$ cat src/rtl/tc141_skidbufx_pkg.sv
// Shared constants for the tc141_skidbufx two-entry skid buffer.
package tc141_skidbufx_pkg;

  localparam logic [1:0] ST_EMPTY = 2'd0;
  localparam logic [1:0] ST_ONE   = 2'd1;
  localparam logic [1:0] ST_FULL  = 2'd2;

  localparam int unsigned CNTW_DEFAULT = 16;

endpackage

$ cat src/rtl/tc141_skidbufx_ctl.sv
// Occupancy state machine for tc141_skidbufx; emits handshake outputs and datapath load strobes.
module tc141_skidbufx_ctl
  import tc141_skidbufx_pkg::*;
(
  input  logic clk,
  input  logic rst_,
  input  logic ivld,
  input  logic ordy,
  output logic ovld,
  output logic irdy,
  output logic main_load,
  output logic main_sel_skid,
  output logic skid_load
);

  logic [1:0] state_q, state_d;

  always_ff @(posedge clk or posedge rst_) begin
    if (rst_) state_q <= ST_EMPTY;
    else      state_q <= state_d;
  end

  assign ovld = (state_q != ST_EMPTY);
  assign irdy = (state_q != ST_FULL) && !rst_;

  always_comb begin
    state_d       = state_q;
    main_load     = 1'b0;
    main_sel_skid = 1'b0;
    skid_load     = 1'b0;
    case (state_q)
      ST_EMPTY: begin
        if (ivld) begin
          main_load = 1'b1;
          state_d   = ST_ONE;
        end
      end
      ST_ONE: begin
        if (ivld && ordy) begin
          main_load = 1'b1;
        end else if (ivld) begin
          skid_load = 1'b1;
          state_d   = ST_FULL;
        end else if (ordy) begin
          state_d = ST_EMPTY;
        end
      end
      ST_FULL: begin
        if (ordy) begin
          main_load     = 1'b1;
          main_sel_skid = 1'b1;
          state_d       = ST_ONE;
        end
      end
      // Encoding 2'd3 is unreachable; fall back to empty.
      default: state_d = ST_EMPTY;
    endcase
  end

endmodule

$ cat src/rtl/tc141_skidbufx.sv
// Two-entry elastic register slice with registered valid/ready/data on both sides.
// Optional stall counter port ostall_cnt enabled by TC141_SKIDBUFX_STALLCNT_EN.
module tc141_skidbufx
  import tc141_skidbufx_pkg::*;
#(
  parameter int unsigned      WIDTH       = 8,
  parameter logic [WIDTH-1:0] RESET_VALUE = {WIDTH{1'b0}},
  parameter int unsigned      CNTW        = CNTW_DEFAULT
) (
  input  logic             clk,
  input  logic             rst_,
  input  logic             ivld,
  output logic             irdy,
  input  logic [WIDTH-1:0] idat,
  output logic             ovld,
  input  logic             ordy,
  output logic [WIDTH-1:0] odat
`ifdef TC141_SKIDBUFX_STALLCNT_EN
  ,
  output logic [CNTW-1:0]  ostall_cnt
`endif
);

  logic             main_load, main_sel_skid, skid_load;
  logic [WIDTH-1:0] main_q, main_d;
  logic [WIDTH-1:0] skid_q, skid_d;

  tc141_skidbufx_ctl u_ctl (
    .clk          (clk),
    .rst_         (rst_),
    .ivld         (ivld),
    .ordy         (ordy),
    .ovld         (ovld),
    .irdy         (irdy),
    .main_load    (main_load),
    .main_sel_skid(main_sel_skid),
    .skid_load    (skid_load)
  );

  always_comb begin
    main_d = main_q;
    skid_d = skid_q;
    if (main_load) main_d = main_sel_skid ? skid_q : idat;
    if (skid_load) skid_d = idat;
  end

  always_ff @(posedge clk or posedge rst_) begin
    if (rst_) begin
      main_q <= RESET_VALUE;
      skid_q <= RESET_VALUE;
    end else begin
      main_q <= main_d;
      skid_q <= skid_d;
    end
  end

  assign odat = main_q;

`ifdef TC141_SKIDBUFX_STALLCNT_EN
  logic [CNTW-1:0] stall_cnt_q, stall_cnt_d;

  // Saturating: stops at all-ones rather than wrapping.
  always_comb begin
    stall_cnt_d = stall_cnt_q;
    if (ovld && !ordy && !(&stall_cnt_q)) stall_cnt_d = stall_cnt_q + 1'b1;
  end

  always_ff @(posedge clk or posedge rst_) begin
    if (rst_) stall_cnt_q <= '0;
    else      stall_cnt_q <= stall_cnt_d;
  end

  assign ostall_cnt = stall_cnt_q;
`else
  logic [CNTW-1:0] unused_stall_cnt;
  assign unused_stall_cnt = '0;
`endif

endmodule

$ cat config.mk
export PLATFORM = ihp-sg13g2
export DESIGN_NAME = tc141_skidbufx
export DESIGN_NICKNAME = d
export VERILOG_FILES = /design/src/rtl/tc141_skidbufx_pkg.sv /design/src/rtl/tc141_skidbufx_ctl.sv /design/src/rtl/tc141_skidbufx.sv
export SDC_FILE = /design/constraint.sdc
export NUM_CORES = 1
export LEC_CHECK = 0
export BUFFER_PORTS_ARGS = -buffer_cell sg13g2_buf_2
export CAP_MARGIN = 25
export CORE_AREA = 18 18 81 84
export CTS_BUF_LIST = sg13g2_buf_2
export DETAILED_ROUTE_END_ITERATION = 8
export DIE_AREA = 0 0 99 102
export SYNTH_ARGS = -nofsm -noshare
export SYNTH_HDL_FRONTEND = slang
export SYNTH_SLANG_ARGS = --single-unit
$ cat constraint.sdc
create_clock -name clk -period 1.2 [get_ports clk]
set_input_delay 0.18 -clock clk [delete_from_list [all_inputs] [get_ports clk]]
set_output_delay 0.18 -clock clk [all_outputs]
set_load 0.005 [all_outputs]
==> results_dict.tcl, run 1 <==
set metrics [dict create \
    status "finished, final reports clean" \
    drive_gt1_frac 0.352 \
    taps 0 \
    synth_xor_xnor_area_share 0 \
    ioPinCount 22 \
    hold_viol 0 \
    cp_max_fo 8 \
    ys_top_cells_by_area "dfrbpq_1 60%, mux2_1 30%, nand2_2 1.5%, mux2_2 1.4%, o21ai_1 1.2%" \
    synth.yosys.seq_area_share 0.601 \
    cts.clk_slew.worst_paths_ps 60 \
    metal4WireLength_microns 19 \
    relSlewSlack 0.925 \
    grt_use_total 0.0381 \
    holdBufCountCts 0 \
    viasPerCell 5.86 \
    seqPwrFrac 0.677 \
    final_nets 100 \
    power.share.clock 0.128 \
    coreArea_sq_mm 0.00401 \
    grt_max_degree 9 \
    syn_nets 69 \
    final_cell_mix "27 x buf_2, 24 x mux2_1, 18 x dfrbpq_1" \
    cellLeakagePower_nw 151 \
    ys_ff_latch 18 \
    worst_setup_path_start_kind "flop" \
    crit_type "flop to flop" \
    dp.cells 81 \
    syn_inst 57 \
    worst_setup_path_end_kind "flop" \
    synthSimpleGateAreaFrac 0.0606 \
    cts.repair.resized 0 \
    ys_types 14 \
    wl_per_cell_microns 26.9 \
    syn_avg_cell_area_sq_um 25.8 \
    wl_metal3_mm 1.04 \
    clock-root-buffer "buf_2" \
    grt_remaining_overflow 0 \
    synth_top_cell_area_share 0.601 \
    yosys_warnings 1 \
    dp_slack_ps 212 \
    cts_tree "built" \
    final-max-slew-violation-count 0 \
    route.antenna.remaining_nets 0 \
    die_x_microns 99 \
    rsz0062_at_grt "false" \
    grt_pass1_wl_mm 3.99 \
    holdCritPathClass "input port to flop" \
    cts_setup_buffers 0 \
    portBuffers 21 \
    fin_ws_ps 233 \
    finalSetupViolCount 0 \
    synth_comb_area_leader "multiplexers" \
    area_growth_pct 18.3 \
    worstPathRequired_ps 1270 \
    p_int_mw 1.41 \
    arrival_ps 1030 \
    initial_core_util 0.366 \
    worstMarginPinSlew_ps 187 \
    drc_errors 0 \
    synth_compound_area_frac 0.0185 \
    ctsHtreeMaxLevel 2 \
    final_common_cell "buf_2" \
    fin_setup_tns_ps 0 \
    firstDrtPassIters 4 \
    route.layer.metal2.wl_mm 1.30 \
    drt_iter0_markers 24 \
    max-cap-violations 0 \
    die_h_microns 102 \
    row_count 17 \
    switching_share 0.181 \
    power_switching_uw 312 \
    place.gp.congestion 0.490 \
    cts_sinks 18 \
    synthMuxAreaShare 0.310 \
    p_comb_frac 0.195 \
    grt_pass1_vias 624 \
    yosysTopAreaCell "dfrbpq_1" \
    num_antenna_cells 0 \
    finalCritPeriodShare 0.806 \
    fin_cells 88 \
    clk_latency_ps 190 \
    p_per_area_mw_per_mm2 994 \
    dp_hpwl_mm 1.82 \
    vias 516 \
    syn_area_sq_mm 0.00147 \
    drt-total-wl_mm 2.36 \
    antenna_found_initial 0 \
    die_area_sq_mm 0.0101 \
    clock_skew_ps 9.58 \
    drv_fanout 0 \
    clockBufferDepth 2 \
    min_period_ps 967 \
    clock.fmax_mhz 1030 \
    cts_buffers 5 \
    vdd_drop_max_v 0.00522 \
    design_power_total_mw 1.73 \
]
-- worst max-delay path: stages, from the launching register on --
cell	delay, ps
dfrbpq_1	230
nor2b_1	210
nand2_2	220
mux2_1	180
-- power groups by stage --
stage,Combinational [mW],Clock (mW),Sequential (mW)
after floorplan,0.220,0,1.16
after global placement,0.339,0,1.18
after detailed placement,0.343,0,1.19
after CTS,0.345,0.228,1.17
after global routing,0.377,0.254,1.19
final,0.337,0.221,1.17
-- flip-flops by register name (all words and copies together), names as in the netlist --
signal         count
odat               8
u_ctl.state_q      2
skid_q             8
-- synth_stat cells --
| cell | count |
|---|---|
| a21oi_1 | 1 |
| buf_2 | 1 |
| dfrbpq_1 | 18 |
| inv_1 | 1 |
| mux2_1 | 24 |
| mux2_2 | 1 |
| nand2_2 | 2 |
| nand2b_1 | 1 |
| nand3b_1 | 1 |
| nor2_1 | 2 |
| nor2b_1 | 1 |
| nor2b_2 | 1 |
| o21ai_1 | 2 |
| or2_1 | 1 |
-- stage by stage --
step	cell area (sq um)	hold slack [ps]	util
final	1740	140	0.433
after global routing	1740	128	0.433
after CTS	1740	130	0.433
after detailed placement	1680	309	0.419
after global placement	1680	306	0.419
after floorplan	1470	236	-
-- per-layer routing --
metal,part of all wire,GRT usage,up-vias
Metal5,0,0,-
Metal4,0.0080,0,0
Metal3,0.44,0.0609,7
Metal2,0.55,0.0945,233
Metal1,-,-,276
-- final cells by class --
class | count | area (sq um)
fill | 244 | 2270
sequential | 18 | 882
multi-input combinational | 37 | 572
timing repair buffer | 25 | 221
clock buffer | 5 | 45.4
clock inverter | 2 | 10.9
inverter | 1 | 5.44
-- worst paths after layout --
kind | depth (start not counted) | endpoint | slack (ps) | startpoint
setup / recovery | 3 | odat[2] | 230 | u_ctl.state_q[1]
hold / removal | 2 | u_ctl.state_q[1] | 140 | ordy
setup reg to reg | 3 | odat[2] | 230 | u_ctl.state_q[1]
hold reg to reg | 1 | odat[6] | 330 | skid_q[6]
max in group asynchronous | 3 | odat[2] | 610 | rst_
min in group asynchronous | 2 | skid_q[7] | 350 | rst_
-- kinds of logic (layout without fill, tap and decap cells) --
| logic type | count (synthesis) | in the layout |
|---|---|---|
| AOI/OAI and AO/OA | 3 | 3 |
| buffers and inverters | 2 | 33 |
| DFF | 18 | 18 |
| muxes | 25 | 25 |
| and+or+nand+nor | 9 | 9 |
No activity file was read; power rests on OpenSTA's default activity.
==> run 2, diff against run 1 <==
- clock period: 1.2 -> 0.9 ns (I/O delays scaled with it)
==> results_dict.tcl, run 2 (same netlist as run 1, synthesis figures left out) <==
set metrics [dict create \
    cts_sinks 18 \
    holdWs_ps 146 \
    design_power_total_mw 2.34 \
    hold_viol 0 \
    die_area_sq_mm 0.0101 \
    relSlewSlack 0.918 \
    dp.cells 85 \
    crit_family "flip-flops" \
    grt_pass1_wl_mm 3.84 \
    use_metal2 0.0964 \
    grtUsagemetal3 0.0583 \
    worstMarginPinSlew_ps 205 \
    holdCritPathClass "input port to flop" \
    coreArea_sq_mm 0.00401 \
    finalSetupViolCount 0 \
    cts_tree "built" \
    drt-total-wl_mm 2.43 \
    ioPinCount 22 \
    holdPathStages 2 \
    max-cap-violations 0 \
    grt_use_total 0.0378 \
    drive_gt1_frac 0.398 \
    grt_max_degree 9 \
    fin_cells 93 \
    viasPerCell 5.75 \
    grt_pass1_vias 618 \
    max_stage_delay_ps 220 \
    final_common_cell "buf_2" \
    initial_core_util 0.366 \
    worstPathRequired_ps 760 \
    antenna_found_initial 0 \
    taps 0 \
    drt_iter0_markers 32 \
    crit_top_cell "buf_2" \
    cp_slowest_cell "dfrbpq_2" \
    drc_errors 0 \
    grt_remaining_overflow 0 \
    vdd_drop_max_v 0.00799 \
    clockBufferDepth 2 \
    clock_skew_ps 5.44 \
    use_metal4 0 \
    cp_max_fo 4 \
    grt-busiest-layer "Metal2" \
    finalCritPeriodShare 0.952 \
    status "finished, final reports clean" \
    route.antenna.remaining_nets 0 \
    row_count 17 \
    cp_cell_sequence "nor2b_2 > buf_2 > nor2_2 > buf_2" \
    crit_type "flop to output port" \
    rsz0062_at_grt "true" \
    holdBufCountCts 0 \
    num_antenna_cells 0 \
    clock-root-buffer "buf_2" \
    worst_setup_path_end_kind "output port" \
    crit_buf_inv 2 \
    clk_latency_ps 190 \
    num-fill-cells 242 \
    area_growth_pct 22.7 \
    arrival_ps 720 \
    dp_hpwl_mm 1.89 \
    ctsHtreeMaxLevel 2 \
    vias 535 \
    r2r_cells 5 \
    die_x_microns 99 \
    min_period_ps 856 \
    cts.clk_slew.worst_paths_ps 60 \
    final_nets 105 \
    die_h_microns 102 \
    firstDrtPassIters 4 \
    drv_fanout 0 \
    wl_per_cell_microns 26.1 \
    final-max-slew-violation-count 0 \
    p_per_area_mw_per_mm2 1300 \
    crit_cells 4 \
    final_cell_mix "28 x buf_2, 24 x mux2_1, 16 x dfrbpq_1" \
    clock.fmax_mhz 1170 \
    place.gp.congestion 0.489 \
    portBuffers 21 \
    cellLeakagePower_nw 148 \
    cts_buffers 5 \
    worst_setup_path_start_kind "flop" \
]
[run 2: changes by cell type in the layout (fill, tap and decap cells not counted)]
cell / previous run / this run
buf_1: 3 / 6
buf_2: 27 / 28
buf_8: 0 / 1
dfrbpq_1: 18 / 16
dfrbpq_2: 0 / 2
nor2_1: 2 / 1
nor2_2: 0 / 1
nor2b_1: 1 / 0
nor2b_2: 1 / 2
[run 2: worst reg2reg max path, stage delays in order, from the launching register on]
cell and delay (ps):
dfrbpq_2 220, nand2b_1 90, nand2_2 60, buf_8 90
mux2_1 160, mux2_1 110
[run 2: path summary, 6_finish.rpt]
path / from / endpoint / slack, ps
max reg2reg: u_ctl.state_q[0] / odat[4] / 50
min in group asynchronous: rst_ / skid_q[7] / 340
max in group asynchronous: rst_ / skid_q[1] / 460
min: idat[7] / skid_q[7] / 150
max: u_ctl.state_q[1] / irdy / 40
min reg2reg: u_ctl.state_q[1] / u_ctl.state_q[0] / 310
[run 2: layer usage]
metal	part of all wire	wire [microns]
Metal2	0.53	1300
Metal3	0.46	1110
Metal4	0.0099	24
Metal5	0	0
[run 2: where the power goes]
group	switching, mW	internal [mW]
sequential	0.0974	1.46
combinational	0.157	0.330
clock	0.171	0.117
total	0.426	1.91
[run 2: cell type report]
cell class                      instances  area, sq um  area share
Inverter                                1         5.44     0.00302
Clock buffer                            5         45.4      0.0252
Timing Repair Buffer                   30          276       0.153
Multi-Input combinational cell         37          579       0.321
Sequential cell                        18          885       0.491
Clock inverter                          2         10.9     0.00604
[run 2: timing repair]
action,4_1_cts,5_1_grt
setup buffers,1,0
setup endpoints to repair,9,10
resized for setup,2,3
pin swaps,1,1
[run 2: per-stage QoR]
| stage | setup WS [ps] | area, sq um | utilization | setup TNS, ps |
|---|---|---|---|---|
| 5_1_grt | -34.4 | 1800 | 0.449 | -37.8 |
| 6_report | 43.5 | 1800 | 0.449 | 0 |
| 4_1_cts | 15.1 | 1790 | 0.448 | 0 |
| 3_5_place_dp | -62.9 | 1710 | 0.426 | -356 |
| 2_1_floorplan | 86.0 | 1470 | - | 0 |
| 3_3_place_gp | -9.53 | 1710 | 0.426 | -51.1 |
==> run 3, diff against run 2 <==
- BUFFER_PORTS_ARGS: -buffer_cell sg13g2_buf_2 -> default
- DONT_BUFFER_PORTS: default -> 1
==> results_dict.tcl, run 3 (same netlist as run 1, synthesis figures left out) <==
set metrics [dict create \
    ioPinCount 22 \
    ctsHtreeMaxLevel 2 \
    cp_max_fo 6 \
    wl_metal3_microns 978 \
    worstMarginPinSlew_ps 194 \
    metal4WireLength_microns 6 \
    max-cap-violations 0 \
    fin_setup_tns_ps 0 \
    area_growth_pct 13.3 \
    final-max-slew-violation-count 0 \
    clock-root-buffer "buf_2" \
    final_common_cell "mux2_1" \
    fin_util 0.415 \
    rsz0062_at_grt "false" \
    place.gp.congestion 0.472 \
    grt_remaining_overflow 0 \
    hold_viol 0 \
    finalCritPeriodShare 0.940 \
    wl_per_cell_microns 32.0 \
    clockBufferDepth 2 \
    vdd_drop_max_v 0.00447 \
    cellLeakagePower_nw 156 \
    die_area_sq_mm 0.0101 \
    p_per_area_mw_per_mm2 1350 \
    viasPerCell 6.16 \
    finalSetupViolCount 0 \
    holdWs_ps 60.6 \
    arrival_ps 920 \
    min_period_ps 846 \
    clock.fmax_mhz 1180 \
    worst_setup_path_start_kind "flop" \
    vias 462 \
    grt_use_total 0.0359 \
    die_x_microns 99 \
    die_h_microns 102 \
    antenna_found_initial 0 \
    dp_hpwl_mm 1.82 \
    num_antenna_cells 0 \
    drt-total-wl_mm 2.40 \
    cts_tree "built" \
    worstPathRequired_ps 970 \
    initial_core_util 0.366 \
    taps 0 \
    route.antenna.remaining_nets 0 \
    portBuffers 0 \
    grt_max_degree 9 \
    cts_buffers 5 \
    crit_type "flop to flop" \
    final_cell_mix "24 x mux2_1, 16 x dfrbpq_1, 9 x buf_2" \
    firstDrtPassIters 4 \
    route.layer.metal2.wl_mm 1.41 \
    worst_setup_path_end_kind "flop" \
    coreArea_sq_mm 0.00401 \
    holdCritPathClass "input port to flop" \
    cts_sinks 18 \
    drt_iter0_markers 20 \
    status "finished, final reports clean" \
    clock_skew_ps 5.22 \
    grt_pass1_wl_mm 3.67 \
    drc_errors 0 \
    clk_latency_ps 190 \
    grt_pass1_vias 503 \
    drive_gt1_frac 0.267 \
    row_count 17 \
    relSlewSlack 0.923 \
    drv_fanout 0 \
    cts.clk_slew.worst_paths_ps 60 \
    final_nets 87 \
]
-- run 3: cell count changes in the layout (fill, tap and decap cells not counted) --
cell,delta
buf_4,+3
dlygate4sd3_1,+1
nor2_2,-1
buf_1,-3
nor2_1,+1
buf_2,-19
-- run 3: critical path, stage by stage, from the launching register on --
cell      delay (ps)
dfrbpq_2         210
nor2b_2          100
nand2_2           90
buf_8            100
mux2_1           120
mux2_1           120
-- run 3: worst paths after layout --
check	from	to	slack, ps	cells after the start
setup / recovery	u_ctl.state_q[1]	odat[4]	50	5
setup reg to reg	u_ctl.state_q[1]	odat[4]	50	5
min in group asynchronous	rst_	u_ctl.state_q[0]	240	1
hold / removal	ordy	u_ctl.state_q[0]	60	2
hold reg to reg	u_ctl.state_q[1]	u_ctl.state_q[0]	310	1
max in group asynchronous	rst_	odat[6]	470	2
-- run 3: power breakdown --
group	switching (mW)	total (mW)	internal (mW)
Sequential	0.116	1.58	1.46
Clock	0.167	0.284	0.117
Combinational	0.112	0.376	0.264
-- run 3: repair_timing --
action | CTS | global route
endpoints found under the setup margin | 8 | 15
cloned | 0 | 0
hold endpoints to repair | 1 | 0
resized for setup | 0 | 7
hold buffers | 1 | 0
pin swaps | 1 | 2
setup buffers | 2 | 3
-- run 3: cell type report --
| cell class | instances | area, sq um |
|---|---|---|
| fill | 241 | 2350 |
| clock inverter | 2 | 10.9 |
| inverter | 1 | 5.44 |
| multi-input combinational | 37 | 575 |
| clock buffer | 5 | 45.4 |
| sequential | 18 | 885 |
| timing repair buffer | 12 | 142 |
-- run 3: layer usage --
metal	global-route usage	share of wire
Metal2	0.0983	0.59
Metal4	0	0.0025
Metal5	0	0
Metal3	0.0502	0.41
-- run 3: stage by stage --
stage	worst slack [ps]	cell area (sq um)	std cells	total power, mW
after floorplan	86.0	1470	57	1.85
after global placement	36.9	1510	62	1.93
after detailed placement	4.57	1510	62	1.95
after CTS	5.33	1610	72	2.25
after global routing	2.86	1660	75	2.35
final	53.8	1660	75	2.24
